===== src/rtl/shift_pkg.sv =====
// Shared types and defaults for the multi-cycle shifter.
package shift_pkg;

  localparam int WIDTH_DEF = 32;

  typedef enum logic [1:0] {
    SLL = 2'b00,
    SRL = 2'b01,
    SRA = 2'b10,
    ROL = 2'b11
  } shift_mode_t;

  typedef enum logic {
    IDLE = 1'b0,
    RUN  = 1'b1
  } state_t;

endpackage


===== src/rtl/shift_step.sv =====
// Combinational single step of the shifter: moves data by one or two bit
// positions according to the selected operation.
module shift_step
  import shift_pkg::*;
#(
  parameter int WIDTH = WIDTH_DEF
) (
  input  logic [WIDTH-1:0] data,
  input  shift_mode_t      mode,
  input  logic             by2,
  output logic [WIDTH-1:0] result
);

  always_comb begin
    result = data;
    if (by2) begin
      unique case (mode)
        SLL: result = {data[WIDTH-3:0], 2'b00};
        SRL: result = {2'b00, data[WIDTH-1:2]};
        SRA: result = {{2{data[WIDTH-1]}}, data[WIDTH-1:2]};
        ROL: result = {data[WIDTH-3:0], data[WIDTH-1:WIDTH-2]};
        default: result = data;
      endcase
    end else begin
      unique case (mode)
        SLL: result = {data[WIDTH-2:0], 1'b0};
        SRL: result = {1'b0, data[WIDTH-1:1]};
        SRA: result = {data[WIDTH-1], data[WIDTH-1:1]};
        ROL: result = {data[WIDTH-2:0], data[WIDTH-1]};
        default: result = data;
      endcase
    end
  end

endmodule


===== src/rtl/shift_seq32.sv =====
// Multi-cycle shifter: iterates shift-by-2 steps plus one shift-by-1 step for
// odd amounts, with a start/busy/done handshake.
//
// Handshake: start is sampled only while idle (busy=0); the operands are
// captured on that edge and busy rises. done pulses for one cycle when saida
// is updated, and a new start in that same cycle is accepted immediately.
module shift_seq32
  import shift_pkg::*;
#(
  parameter int WIDTH = WIDTH_DEF,
  parameter int SHW   = $clog2(WIDTH)
) (
  input  logic             clk,
  input  logic             reset,
  input  logic             start,
  input  logic [WIDTH-1:0] entrada,
  input  logic [SHW-1:0]   shamt,
  input  logic [1:0]       mode,
  output logic [WIDTH-1:0] saida,
  output logic             busy,
  output logic             done
);

  state_t             state, state_next;
  logic [WIDTH-1:0]   data_r, data_next;
  logic [SHW-1:0]     cnt, cnt_next;
  shift_mode_t        mode_r, mode_next;
  logic [WIDTH-1:0]   saida_next;
  logic               done_next;
  logic [WIDTH-1:0]   step_out;
  logic               step_by2;

  assign step_by2 = (cnt >= SHW'(2));

  shift_step #(.WIDTH(WIDTH)) u_step (
    .data   (data_r),
    .mode   (mode_r),
    .by2    (step_by2),
    .result (step_out)
  );

  always_ff @(posedge clk) begin
    if (reset) begin
      state  <= IDLE;
      data_r <= '0;
      cnt    <= '0;
      mode_r <= SLL;
      saida  <= '0;
      done   <= 1'b0;
    end else begin
      state  <= state_next;
      data_r <= data_next;
      cnt    <= cnt_next;
      mode_r <= mode_next;
      saida  <= saida_next;
      done   <= done_next;
    end
  end

  always_comb begin
    state_next = state;
    data_next  = data_r;
    cnt_next   = cnt;
    mode_next  = mode_r;
    saida_next = saida;
    done_next  = 1'b0;
    unique case (state)
      IDLE: begin
        if (start) begin
          data_next  = entrada;
          cnt_next   = shamt;
          mode_next  = shift_mode_t'(mode);
          state_next = RUN;
        end
      end
      RUN: begin
        // cnt reaching zero means data_r already holds the final value.
        if (cnt != '0) begin
          data_next = step_out;
          cnt_next  = step_by2 ? cnt - SHW'(2) : '0;
        end else begin
          saida_next = data_r;
          done_next  = 1'b1;
          state_next = IDLE;
        end
      end
      default: state_next = IDLE;
    endcase
  end

  assign busy = (state == RUN);

endmodule


===== config.mk =====
export PLATFORM = asap7
export DESIGN_NAME = shift_seq32
export DESIGN_NICKNAME = d
export VERILOG_FILES = /design/src/rtl/shift_pkg.sv /design/src/rtl/shift_step.sv /design/src/rtl/shift_seq32.sv
export SDC_FILE = /design/constraint.sdc
export NUM_CORES = 1
export LEC_CHECK = 0
export ABC_AREA = 1
export BUFFER_PORTS_ARGS = -buffer_cell BUFx4_ASAP7_75t_R
export CAP_MARGIN = 20
export CORE_MARGIN = 0.75
export CORE_UTILIZATION = 30
export CORNER = WC
export CTS_CLUSTER_DIAMETER = 10
export DETAILED_ROUTE_END_ITERATION = 7
export GPL_ROUTABILITY_DRIVEN = 1
export PLACE_DENSITY_LB_ADDON = 0.25
export SLEW_MARGIN = 20
export SYNTH_ARGS = -nofsm -noshare
export SYNTH_HDL_FRONTEND = slang
export SYNTH_SLANG_ARGS = --single-unit

===== constraint.sdc =====
# times in ps, capacitances in fF
create_clock -name clk -period 690 [get_ports clk]
set_input_delay 172.5 -clock clk [delete_from_list [all_inputs] [get_ports clk]]
set_output_delay 172.5 -clock clk [all_outputs]
set_load 2 [all_outputs]

=== Yosys cells after proc, flatten, opt, wreduce, memory -nomap -nowiden ===
Index checks and enable logic that the tools add are counted.
W data, S select, Z words.

* Bits in registers: 73
* Input port bits: 42
* Output and inout bits: 34
* Word-level logic and storage cells: 38

* $add $sub $neg: 1
* Order comparisons: 1
* Equality and inequality tests: 6
* Muxes and demuxes: 14
* Bitwise logic cells: 2
* Reduce and logical (&&, ||, !) cells: 7

{| class="wikitable"
|+ Operators by type and width
! cell !! number
|-
| $pmux W32 S4 || 2
|-
| $mux W32 || 3
|-
| $pmux W32 S2 || 1
|-
| $mux W5 || 3
|-
| $pmux W5 S2 || 1
|-
| $reduce_and A2 Y1 || 3
|-
| $ge A5 B2 Y1 const B || 1
|-
| $reduce_bool A5 Y1 || 1
|-
| $sub A5 B2 Y5 const B || 1
|-
| $eq A2 B2 Y1 const B || 2
|-
| $ne A2 B2 Y1 const B || 2
|-
| $mux W1 || 3
|-
| $reduce_and A3 Y1 || 1
|-
| $eq A2 B1 Y1 const B || 1
|-
| $logic_not A2 Y1 || 1
|-
| $ne A2 B1 Y1 const B || 1
|-
| $not A1 Y1 || 2
|-
| $pmux W1 S2 || 1
|-
| $reduce_or A2 Y1 || 1
|}

=== Depth between registers and ports, before layout ===
Gate-level depths: netlist (run 1).

* Depth after elaboration: 5
* Mapped depth: 9
* Mapped depth without buffers: 8

=== By module ===
From an unflattened synthesis (run 1), not the netlist that was laid out.

* Cell total of the unflattened synthesis: 685
* Area total of the unflattened synthesis: 79.344 µm²

{| class="wikitable"
|+ By module, submodules not included
! module !! times used !! cells each !! area an instance (µm²) !! sequential area each (µm²)
|-
| shift_seq32 || 1 || 414 || 54.019 || 21.287
|-
| shift_step || 1 || 271 || 25.325 || 0.000
|}

=== Least setup slack after synthesis (run 1) ===
Ideal clock, no wire load.

* Kind: reg2reg
* Start: register cnt[1]
* End: register data_r[6]
* Library setup time: 30.0 ps
* Arrival time: 363.2 ps
* Path slack: 296.7 ps
* Cell stages (with the launch flop): 9
* Buffers on the path: 2
* Clock period less this slack: 393.3 ps
* Cell sequence: DFFHQNx1 > NAND2x2 > NOR2x2 > AOI21x1 > NOR2x2 > BUFx12f > BUFx12f > AO21x1 > AOI21x1

* Cells in the longest elaborated chain, start to end: 4
* Elaborated cells between the ends (all ways): 7
* Those cells by class: order compare (1); eq/ne (1); mux (3); reduce/logical (2)

{| class="wikitable"
|+ Ends and longest elaborated chain
! element !! RTL line !! RTL
|-
| from (decl) || shift_seq32.sv:26 || <nowiki>logic [SHW-1:0] cnt, cnt_next;</nowiki>
|-
| from (signal assigned) || shift_seq32.sv:53 || <nowiki>cnt <= cnt_next;</nowiki>
|-
| $ge A5 B2 Y1 || shift_seq32.sv:33 || <nowiki>assign step_by2 = (cnt >= SHW'(2));</nowiki>
|-
| $mux W32 || shift_step.sv:16 || <nowiki>if (by2) begin</nowiki>
|-
| $mux W32 || shift_seq32.sv:78 || <nowiki>if (cnt != '0) begin</nowiki>
|-
| $pmux W32 S2 || shift_seq32.sv:67 || <nowiki>unique case (state)</nowiki>
|-
| to (signal assigned) || shift_seq32.sv:52 || <nowiki>data_r <= data_next;</nowiki>
|-
| to (decl) || shift_seq32.sv:25 || <nowiki>logic [WIDTH-1:0] data_r, data_next;</nowiki>
|}

Several ways; a longest one is shown, not always the timed one. The select of a mux whose other input is x is not followed.
A chain may end at the register's enable or synchronous reset.

=== Worst setup path after layout (run 1) ===
* Start: register state, in the netlist busy
* End: output busy

{| class="wikitable"
|+ RTL lines
! element !! RTL line !! RTL
|-
| from (decl) || shift_seq32.sv:24 || <nowiki>state_t state, state_next;</nowiki>
|-
| from (signal assigned) || shift_seq32.sv:51 || <nowiki>state <= state_next;</nowiki>
|-
| to (decl) || shift_seq32.sv:20 || <nowiki>output logic busy,</nowiki>
|}

No word-level cell between the ends.

==> summary.txt, run 1 <==
Job
  • Number of violations of the max-capacitance limit: 0

Worst setup path
  • Max stage delay on crit path: 155 ps
  • Critical path fanouts, max: 23
  • Slowest cell on the critical path: DFFHQNx2_ASAP7_75t_R
  • Endpoint arrival time on the critical path: 353 ps
  • CP Launch Type: register
  • Worst path required time: 518 ps
  • Cells traversed along the worst timing path: INVx2, BUFx4
  • Capturing element type of the critical path: output port
  • Critical setup path kind: reg -> out

Place
  • Half-perimeter wire length of the detailed placement result: 1.01 mm
  • Final estimated routing congestion in global placement: 0.529
  • Count of buffers inserted at the top-level ports: 75

Timing
  • Setup TNS after final layout: 0 ps
  • Largest clock skew in the final design: 6.24 ps
  • Number of failing hold endpoints at the final stage: 0
  • Unrepaired setup endpoints after global routing: no
  • Endpoints failing setup: 0
  • Min Clock Period, post-route: 525 ps
  • Final Hold Slack: 78.0 ps
  • Highest Clock Rate: 1900 MHz
  • Relative slew slack: 30.5%
  • Portion of the clock cycle consumed by the worst path in the final layout: 76.1%
  • Slew at the pin closest to its max-slew limit: 223 ps
  • Max-slew violation count: 0

Power
  • Total net switching power: 106 uW
  • Combinational group share of total power: 36.9%
  • Power per Cell Area: 3750 nW/um^2
  • Peak supply drop: 929 uV
  • Part of the power in the clock network: 19.5%
  • Design Power: 295 uW
  • Power share of the sequential group: 43.6%
  • Switching Fraction: 35.8%
  • Leak pwr: 0.914 uW
  • Internal power: 188 uW

Final layout
  • Final net count: 659
  • Area growth from synthesis to layout: 14.8%
  • # diodes: 0
  • FILL cells: 1098
  • Ratio of cells with drive above 1 in the final layout: 24.9%

Detailed routing
  • Total length of routed M4 wires: 80 um
  • Routed vias/inst: 6.49
  • Wire length on M3: 647 um
  • DRC Markers: 0
  • Drt first-iter violations: 48
  • Wl on M2: 616 um
  • Vias: 4730
  • Wire length after detailed routing: 1.40 mm
  • Routed length per placed instance: 1.91 um
  • Number of antenna-violating nets in the routed design: 0
  • Detailed Routing Iterations Pass 1: 3

Synthesis
  • Share of the yosys chip area belonging to registers: 31.1%
  • Count of mapped cells out of synthesis: 559
  • Cell variety after synth: 23
  • Post-synthesis instance area: 68.4 um^2
  • Post-synthesis average cell area: 0.122 um^2
  • Flops & latches, synth: 73
  • Yosys warning count: 1
  • Syn_nets: 601

Clock network
  • Number of buffers inserted by hold repair at cts: 0
  • Max H-tree Level: 3
  • Clock tree root buffer cell: BUFx4_ASAP7_75t_R
  • Later-pin clock latency in the skew report: 91 ps
  • Post CTS Setup Buffer Count: 0
  • CTS Buf Count: 9
  • CTS tree: done
  • Clock net sink count: 73
  • Max Root-Sink Buffers: 2
  • Number of instances resized during post-cts repair: 0
  • Clk slew on worst S/H paths: 33 ps

Global route
  • Total congestion overflow after global routing: 0
  • GRT Resource Usage Total: 6.36%
  • First-pass GRT wire length: 2.29 mm
  • Number of global-route vias before repair: 4780
  • Largest net degree at the start of global routing: 72

Min path
  • Class of the worst hold path: reg -> reg

Floorplan
  • Die Y-Extent: 16.6 um
  • Ports placed on the boundary: 76
  • Core Rows: 55
  • Core Region: 224 um^2
  • Die footprint: 276 um^2
  • Initial cell density of the core: 30.6%
  • Width of the chip: 16.6 um

Run status
  • Result of the run: completed
cell usage in the layout, fill, tap and decap left out:
master	netlist	routed
AND2x2_ASAP7_75t_R	34	34
AO21x1_ASAP7_75t_R	65	65
AO22x1_ASAP7_75t_R	2	2
AOI21x1_ASAP7_75t_R	132	132
AOI22x1_ASAP7_75t_R	1	1
BUFx10_ASAP7_75t_R	0	3
BUFx12_ASAP7_75t_R	0	1
BUFx2_ASAP7_75t_R	24	7
BUFx3_ASAP7_75t_R	14	2
BUFx4_ASAP7_75t_R	0	84
BUFx4f_ASAP7_75t_R	0	5
BUFx6f_ASAP7_75t_R	3	1
DFFHQNx1_ASAP7_75t_R	73	72
DFFHQNx2_ASAP7_75t_R	0	1
INVx1_ASAP7_75t_R	74	74
INVx2_ASAP7_75t_R	2	1
INVx3_ASAP7_75t_R	1	2
NAND2x1_ASAP7_75t_R	41	41
NAND2x2_ASAP7_75t_R	1	1
NOR2x1_ASAP7_75t_R	7	7
NOR2x2_ASAP7_75t_R	5	5
NOR3x1_ASAP7_75t_R	29	29
OA211x2_ASAP7_75t_R	1	1
OA21x2_ASAP7_75t_R	5	5
OAI21x1_ASAP7_75t_R	39	39
OR3x1_ASAP7_75t_R	3	3
XNOR2x2_ASAP7_75t_R	1	1
cell families after synthesis:
logic type / Yosys count / synth area share [%]
simple gates: 120 / 18.9
xor+xnor: 1 / 0.234
buf+inv: 120 / 10.8
compound gates: 245 / 39.0
flops: 73 / 31.1
power groups by stage:
stage / logic (uW) / clock network, uW / registers, uW
after floorplan: 91.1 / 0 / 130
after global placement: 105 / 0 / 132
after detailed placement: 108 / 0 / 132
after CTS: 108 / 58.9 / 129
after global routing: 114 / 62.6 / 130
final: 109 / 57.6 / 128
registers in the layout, indices dropped and copies added, names as in the netlist:
register	cells
mode_r	2
done	1
data_r	32
busy	1
saida	32
cnt	5
final cells by class:
cell class	instances	area, um^2	share of cell area, %
multi-input cells	366	39.8	50.6
flip-flops and latches	73	21.3	27.1
repair buffers	90	9.49	12.1
inverters	77	3.44	4.38
well taps	110	3.21	4.08
clock buffers	13	1.34	1.71
stage by stage:
stage          utilization (%)  setup slack, ps  area, um^2  instances
6_report                  35.1              165        78.6        729
5_1_grt                   35.1              139        78.6        729
4_1_cts                   34.9              155        78.2        727
3_5_place_dp              34.3              150        76.8        714
3_3_place_gp              34.0              156        76.2        710
2_1_floorplan                -              297        68.4        559
per-layer routing:
metal	vias to the layer above	part of all wire [%]	global-route usage, %
M7	-	0	0
M6	0	0	0
M5	0	3.7	2.37
M4	49	5.7	1.72
M3	169	46	11.9
M2	2558	44	15.1
M1	1954	-	-
critical path: cells and delay by family, from the launching register on:
| kind | cells | cell delay [ps] |
|---|---|---|
| buf+inv | 2 | 106 |
| flops | 1 | 155 |
final timing paths:
kind | from | cells after the start | to | slack (ps)
worst max register to register | cnt[1]$_SDFFE_PP0P_ | 6 | data_r[12]$_SDFFE_PP0P_ | 165
worst min-delay path | saida[3]$_SDFFE_PP0P_ | 1 | saida[3]$_SDFFE_PP0P_ | 78
worst min register to register | saida[3]$_SDFFE_PP0P_ | 1 | saida[3]$_SDFFE_PP0P_ | 78
worst max-delay path | busy$_SDFF_PP0_ | 2 | busy | 165
synth_stat cells, drive strengths merged:
master	instances	area [um^2]
AND2	34	2.97
AO21	65	5.69
AO22	2	0.262
AOI21	132	15.4
AOI22	1	0.146
BUF	43	3.94
DFFHQN	73	21.3
INV	77	3.43
NAND2	42	3.73
NOR2	12	1.34
NOR3	29	4.65
OA21	5	0.510
OA211	1	0.117
OAI21	39	4.55
OR3	3	0.262
XNOR2	1	0.160
Note: power is estimated with default switching activity, not from simulation.
==> run 2: changes to the inputs <==
clock period = 520 ps   (was 690 ps; I/O delays follow)
==> summary.txt, run 2 (synthesis gave the netlist of run 1 again) <==
Global route
  • GRT Resource Usage Total: 6.40%
  • Total congestion overflow after global routing: 0
  • Number of global-route vias before repair: 4762
  • First-pass GRT wire length: 2.29 mm
  • Largest net degree at the start of global routing: 40

Clock network
  • Clock net sink count: 73
  • Number of buffers inserted by hold repair at cts: 0
  • Post CTS Setup Buffer Count: 0
  • Later-pin clock latency in the skew report: 94 ps
  • CTS Buf Count: 9
  • CTS tree: done
  • Clk slew on worst S/H paths: 35 ps
  • Max Root-Sink Buffers: 2
  • Clock tree root buffer cell: BUFx4_ASAP7_75t_R
  • Max H-tree Level: 3
  • Number of instances resized during post-cts repair: 0

Final layout
  • Final Instance Count excl. Fillers: 733
  • FILL cells: 1113
  • Multi-input gate area in the final layout: 39.8 um^2
  • Largest registers ranked by flip-flop count: data_r (32), saida (32), cnt (5)
  • Flip-flop and latch area: 21.3 um^2
  • Final net count: 660
  • Most frequent standard cell in the layout excluding fill and tap cells: AOI21x1_ASAP7_75t_R
  • # diodes: 0
  • Area growth from synthesis to layout: 15.0%
  • Ratio of cells with drive above 1 in the final layout: 25.4%
  • Top library cells by usage in the layout, fill and taps aside: 132 x AOI21x1_ASAP7_75t_R, 84 x BUFx4_ASAP7_75t_R, 74 x INVx1_ASAP7_75t_R, 72 x DFFHQNx1_ASAP7_75t_R, 65 x AO21x1_ASAP7_75t_R

Worst setup path
  • Max stage delay on crit path: 115 ps
  • Critical path depth in cells: 6
  • R2r startpoint: cnt[1]$_SDFFE_PP0P_
  • Cells traversed along the worst timing path: NAND2x2, NOR2x2, AOI21x1, NOR2x2, INVx3, AOI21x1
  • Endpoint arrival time on the critical path: 563 ps
  • Capturing element type of the critical path: register
  • Worst Reg2Reg Path Length in Cells: 6
  • Buf/Inv on CP: 1
  • End point of the critical path: data_r[6]$_SDFFE_PP0P_
  • Critical path fanouts, max: 31
  • Launching element of the worst setup path: cnt[1]$_SDFFE_PP0P_
  • Worst path required time: 604 ps
  • R2r setup slk: 40 ps
  • Cell class contributing the biggest share of worst-path delay: simple AND/OR/NAND/NOR gates
  • Reg2reg end: data_r[6]$_SDFFE_PP0P_
  • Critical setup path kind: reg -> reg
  • CP Launch Type: register
  • Slowest cell on the critical path: INVx3_ASAP7_75t_R

Power
  • Leak pwr: 0.915 uW
  • Power per Cell Area: 5070 nW/um^2
  • Peak supply drop: 1190 uV

Place
  • Half-perimeter wire length of the detailed placement result: 1.02 mm
  • Count of buffers inserted at the top-level ports: 75
  • Number of placed cells counting well taps: 717
  • Final estimated routing congestion in global placement: 0.541

Timing
  • Relative slew slack: 36.0%
  • Portion of the clock cycle consumed by the worst path in the final layout: 92.2%
  • Min Clock Period, post-route: 480 ps
  • Largest clock skew in the final design: 6.22 ps
  • Slew at the pin closest to its max-slew limit: 205 ps
  • Max-slew violation count: 0
  • Final Hold Slack: 77.6 ps
  • Number of failing hold endpoints at the final stage: 0
  • Unrepaired setup endpoints after global routing: no
  • Endpoints failing setup: 0
  • Setup TNS after final layout: 0 ps
  • Highest Clock Rate: 2090 MHz

Floorplan
  • Die footprint: 276 um^2
  • Core Region: 224 um^2
  • Width of the chip: 16.6 um
  • Die Y-Extent: 16.6 um
  • Ports placed on the boundary: 76
  • Core Rows: 55
  • Initial cell density of the core: 30.6%

Min path
  • Class of the worst hold path: reg -> reg
  • Start point of the worst min-delay path: saida[25]$_SDFFE_PP0P_

Detailed routing
  • Wire length after detailed routing: 1.37 mm
  • Wire length on M3: 628 um
  • Number of antenna-violating nets in the routed design: 0
  • Routed vias/inst: 6.48
  • Total length of routed M4 wires: 80 um
  • Routed length per placed instance: 1.87 um
  • Detailed Routing Iterations Pass 1: 2
  • Drt first-iter violations: 46
  • Wl on M2: 607 um
  • DRC Markers: 0
  • Vias: 4747
  • Uppermost routed layer: M5

Run status
  • Result of the run: completed

Job
  • Number of violations of the max-capacitance limit: 0
## run 2: cell types whose count changed in the layout (fill, tap and decap cells not counted), sizes merged
cell / before / now
BUF: 103 / 106
INV: 77 / 78
## run 2: worst min-delay path by stage
stage,endpoint,slack [ps],depth (start not counted)
floorplan,saida[0]$_SDFFE_PP0P_,76,1
global placement,saida[10]$_SDFFE_PP0P_,78,1
detailed placement,saida[6]$_SDFFE_PP0P_,78,1
CTS,cnt[4]$_SDFFE_PP0P_,75,3
global route,cnt[4]$_SDFFE_PP0P_,72,3
finish,saida[25]$_SDFFE_PP0P_,78,1
## run 2: worst reg2reg max path, stage by stage, from the launching register on
cell	delay [ps]
DFFHQNx1_ASAP7_75t_R	111
NAND2x2_ASAP7_75t_R	51
NOR2x2_ASAP7_75t_R	42
AOI21x1_ASAP7_75t_R	40
NOR2x2_ASAP7_75t_R	64
INVx3_ASAP7_75t_R	116
AOI21x1_ASAP7_75t_R	46
## run 2: power breakdown
group          switching, uW  internal, uW  total [uW]  leakage, uW
Sequential              13.5           156         170        0.200
Combinational           83.6          57.7         142        0.687
Clock                   45.3          42.3        87.6       0.0277
Total                    142           256         399        0.915
## run 2: cell type report
cell class | count | area share, %
Inverter | 77 | 4.37
Multi-Input combinational cell | 366 | 50.6
Sequential cell | 73 | 27.1
Tap cell | 110 | 4.08
Clock inverter | 1 | 0.0926
Timing Repair Buffer | 91 | 11.8
Clock buffer | 15 | 2.06
## run 2: layer usage
layer	global-route usage (%)	vias up
M7	0	-
M6	0	0
M5	2.72	0
M4	1.60	55
M3	11.8	202
M2	15.2	2531
M1	-	1959
## run 2: per-stage QoR
| stage | setup WS [ps] | utilization (%) | area, um^2 | total power [uW] |
|---|---|---|---|---|
| finish | 40.5 | 35.2 | 78.7 | 399 |
| global route | 14.2 | 35.2 | 78.7 | 415 |
| CTS | 39.4 | 35.2 | 78.7 | 403 |
| detailed placement | 53.0 | 34.4 | 77.0 | 318 |
| global placement | 59.3 | 34.4 | 77.0 | 317 |
| floorplan | 127 | - | 68.4 | 293 |
==> run 3: changes to the inputs <==
--- a/config.mk
+++ b/config.mk
@@ -11,3 +11,3 @@
 export CORE_MARGIN = 0.75
-export CORE_UTILIZATION = 30
+export CORE_UTILIZATION = 58
 export CORNER = WC
--- a/constraint.sdc
+++ b/constraint.sdc
@@ -4,2 +4,2 @@
 set_output_delay 130 -clock clk [all_outputs]
-set_load 2 [all_outputs]
+set_load 5 [all_outputs]
==> summary.txt, run 3 (synthesis gave the netlist of run 1 again) <==
Worst setup path
  • Critical setup path kind: reg -> reg
  • Worst path required time: 603 ps
  • Cells traversed along the worst timing path: NAND2x2, NOR2x2, AOI21x1, NOR2x2, INVx3, AOI21x1
  • CP Launch Type: register
  • Max stage delay on crit path: 111 ps
  • Slowest cell on the critical path: INVx3_ASAP7_75t_R
  • Endpoint arrival time on the critical path: 556 ps
  • Buf/Inv on CP: 1
  • R2r setup slk: 47 ps
  • R2r startpoint: cnt[1]$_SDFFE_PP0P_
  • Reg2reg end: data_r[11]$_SDFFE_PP0P_
  • Cell class contributing the biggest share of worst-path delay: simple AND/OR/NAND/NOR gates
  • Worst Reg2Reg Path Length in Cells: 6
  • Critical path fanouts, max: 31
  • Capturing element type of the critical path: register

Global route
  • Largest net degree at the start of global routing: 48
  • First-pass GRT wire length: 2.14 mm
  • Total congestion overflow after global routing: 0
  • GR M3 Demand/Resource: 23.1%
  • Global routing usage on M2: 23.1%
  • Most used routing layer in global routing: M2
  • GRT Resource Usage Total: 10.8%
  • Number of global-route vias before repair: 4791
  • GR M4 Demand/Resource: 3.13%

Power
  • Part of the power in the clock network: 20.4%
  • Peak supply drop: 3250 uV
  • Total net switching power: 147 uW
  • Power share of the sequential group: 42.4%
  • Design Power: 401 uW
  • Leak pwr: 0.912 uW
  • Power per Cell Area: 5170 nW/um^2
  • Internal power: 253 uW
  • Switching Fraction: 36.7%
  • Combinational group share of total power: 37.2%

Detailed routing
  • Routed length per placed instance: 1.80 um
  • DRC Markers: 0
  • Detailed Routing Iterations Pass 1: 3
  • Wire length on M3: 667 um
  • Routed vias/inst: 6.83
  • Drt first-iter violations: 98
  • Vias: 4792
  • Number of antenna-violating nets in the routed design: 0
  • Wl on M2: 462 um
  • Total length of routed M4 wires: 101 um
  • Wire length after detailed routing: 1.27 mm

Timing
  • Number of failing hold endpoints at the final stage: 0
  • Highest Clock Rate: 2120 MHz
  • Endpoints failing setup: 0
  • Unrepaired setup endpoints after global routing: no
  • Portion of the clock cycle consumed by the worst path in the final layout: 90.9%
  • Setup TNS after final layout: 0 ps
  • Min Clock Period, post-route: 473 ps
  • Max-slew violation count: 0
  • Slew at the pin closest to its max-slew limit: 205 ps
  • Min setup slack post-route: 47.3 ps
  • Largest clock skew in the final design: 5.35 ps
  • Relative slew slack: 36.0%

Clock network
  • CTS Buf Count: 9
  • CTS tree: done
  • Number of instances resized during post-cts repair: 0
  • Number of buffers inserted by hold repair at cts: 0
  • Clk slew on worst S/H paths: 33 ps
  • Clock tree root buffer cell: BUFx4_ASAP7_75t_R
  • Max Root-Sink Buffers: 2
  • Clock net sink count: 73
  • Later-pin clock latency in the skew report: 92 ps
  • Post CTS Setup Buffer Count: 0
  • Max H-tree Level: 3

Place
  • Worst setup slack before clock tree synthesis: 59.4 ps
  • Final estimated routing congestion in global placement: 0.549
  • Half-perimeter wire length of the detailed placement result: 925 um
  • Count of buffers inserted at the top-level ports: 75

Final layout
  • Final net count: 659
  • Most frequent standard cell in the layout excluding fill and tap cells: AOI21x1_ASAP7_75t_R
  • Area growth from synthesis to layout: 13.4%
  • Ratio of cells with drive above 1 in the final layout: 25.2%
  • # diodes: 0
  • Final Core Density: 66.2%
  • Top library cells by usage in the layout, fill and taps aside: 132 x AOI21x1_ASAP7_75t_R, 84 x BUFx4_ASAP7_75t_R, 74 x INVx1_ASAP7_75t_R, 72 x DFFHQNx1_ASAP7_75t_R, 65 x AO21x1_ASAP7_75t_R
  • Largest registers ranked by flip-flop count: data_r (32), saida (32), cnt (5)
  • FILL cells: 635

Run status
  • Result of the run: completed

Floorplan
  • Die footprint: 153 um^2
  • Ports placed on the boundary: 76
  • Die Y-Extent: 12.4 um
  • Core Region: 117 um^2
  • Width of the chip: 12.4 um
  • Initial cell density of the core: 58.4%
  • Core Rows: 40

Job
  • Number of violations of the max-capacitance limit: 0

Min path
  • Start point of the worst min-delay path: saida[2]$_SDFFE_PP0P_
  • Min-Delay Path Depth: 1
  • Endpoint of the worst hold path: saida[2]$_SDFFE_PP0P_
  • Class of the worst hold path: reg -> reg
==> run 3: metal layers <==
metal	part of all wire (%)	vias up
M1	-	1957
M2	36	2567
M3	53	214
M4	8.0	54
M5	2.8	0
M6	0	0
M7	0	-
==> run 3: worst max-delay path by stage <==
stage,start,to,slack (ps),cells past startpoint
after floorplan,cnt[1]$_SDFFE_PP0P_,data_r[6]$_SDFFE_PP0P_,127,8
after global placement,cnt[1]$_SDFFE_PP0P_,data_r[17]$_SDFFE_PP0P_,74,6
after detailed placement,cnt[1]$_SDFFE_PP0P_,data_r[19]$_SDFFE_PP0P_,59,6
after CTS,cnt[1]$_SDFFE_PP0P_,data_r[22]$_SDFFE_PP0P_,48,6
after global routing,cnt[1]$_SDFFE_PP0P_,data_r[20]$_SDFFE_PP0P_,26,6
final,cnt[1]$_SDFFE_PP0P_,data_r[11]$_SDFFE_PP0P_,47,6
==> run 3: per-stage QoR <==
| step | cells | hold slack [ps] | cell area (um^2) |
|---|---|---|---|
| after floorplan | 559 | 75.6 | 68.4 |
| after global placement | 686 | 77.4 | 76.0 |
| after detailed placement | 686 | 78.3 | 76.0 |
| after CTS | 702 | 78.6 | 77.6 |
| after global routing | 702 | 76.6 | 77.6 |
| final | 702 | 77.5 | 77.6 |
==> run 3: power groups by stage <==
stage / Clock (uW) / Combinational, uW / Sequential [uW]
after floorplan: 0 / 128 / 172
after global placement: 0 / 147 / 175
after detailed placement: 0 / 149 / 175
after CTS: 82.7 / 149 / 170
after global routing: 87.3 / 156 / 171
final: 82.0 / 149 / 170
==> run 3: final cells by class <==
| type | instances | area [um^2] | area share (%) |
|---|---|---|---|
| Clock buffer | 16 | 1.56 | 2.01 |
| Multi-Input combinational cell | 366 | 39.8 | 51.3 |
| Timing Repair Buffer | 90 | 9.19 | 11.8 |
| Sequential cell | 73 | 21.3 | 27.5 |
| Inverter | 77 | 3.43 | 4.42 |
| Tap cell | 80 | 2.33 | 3.01 |
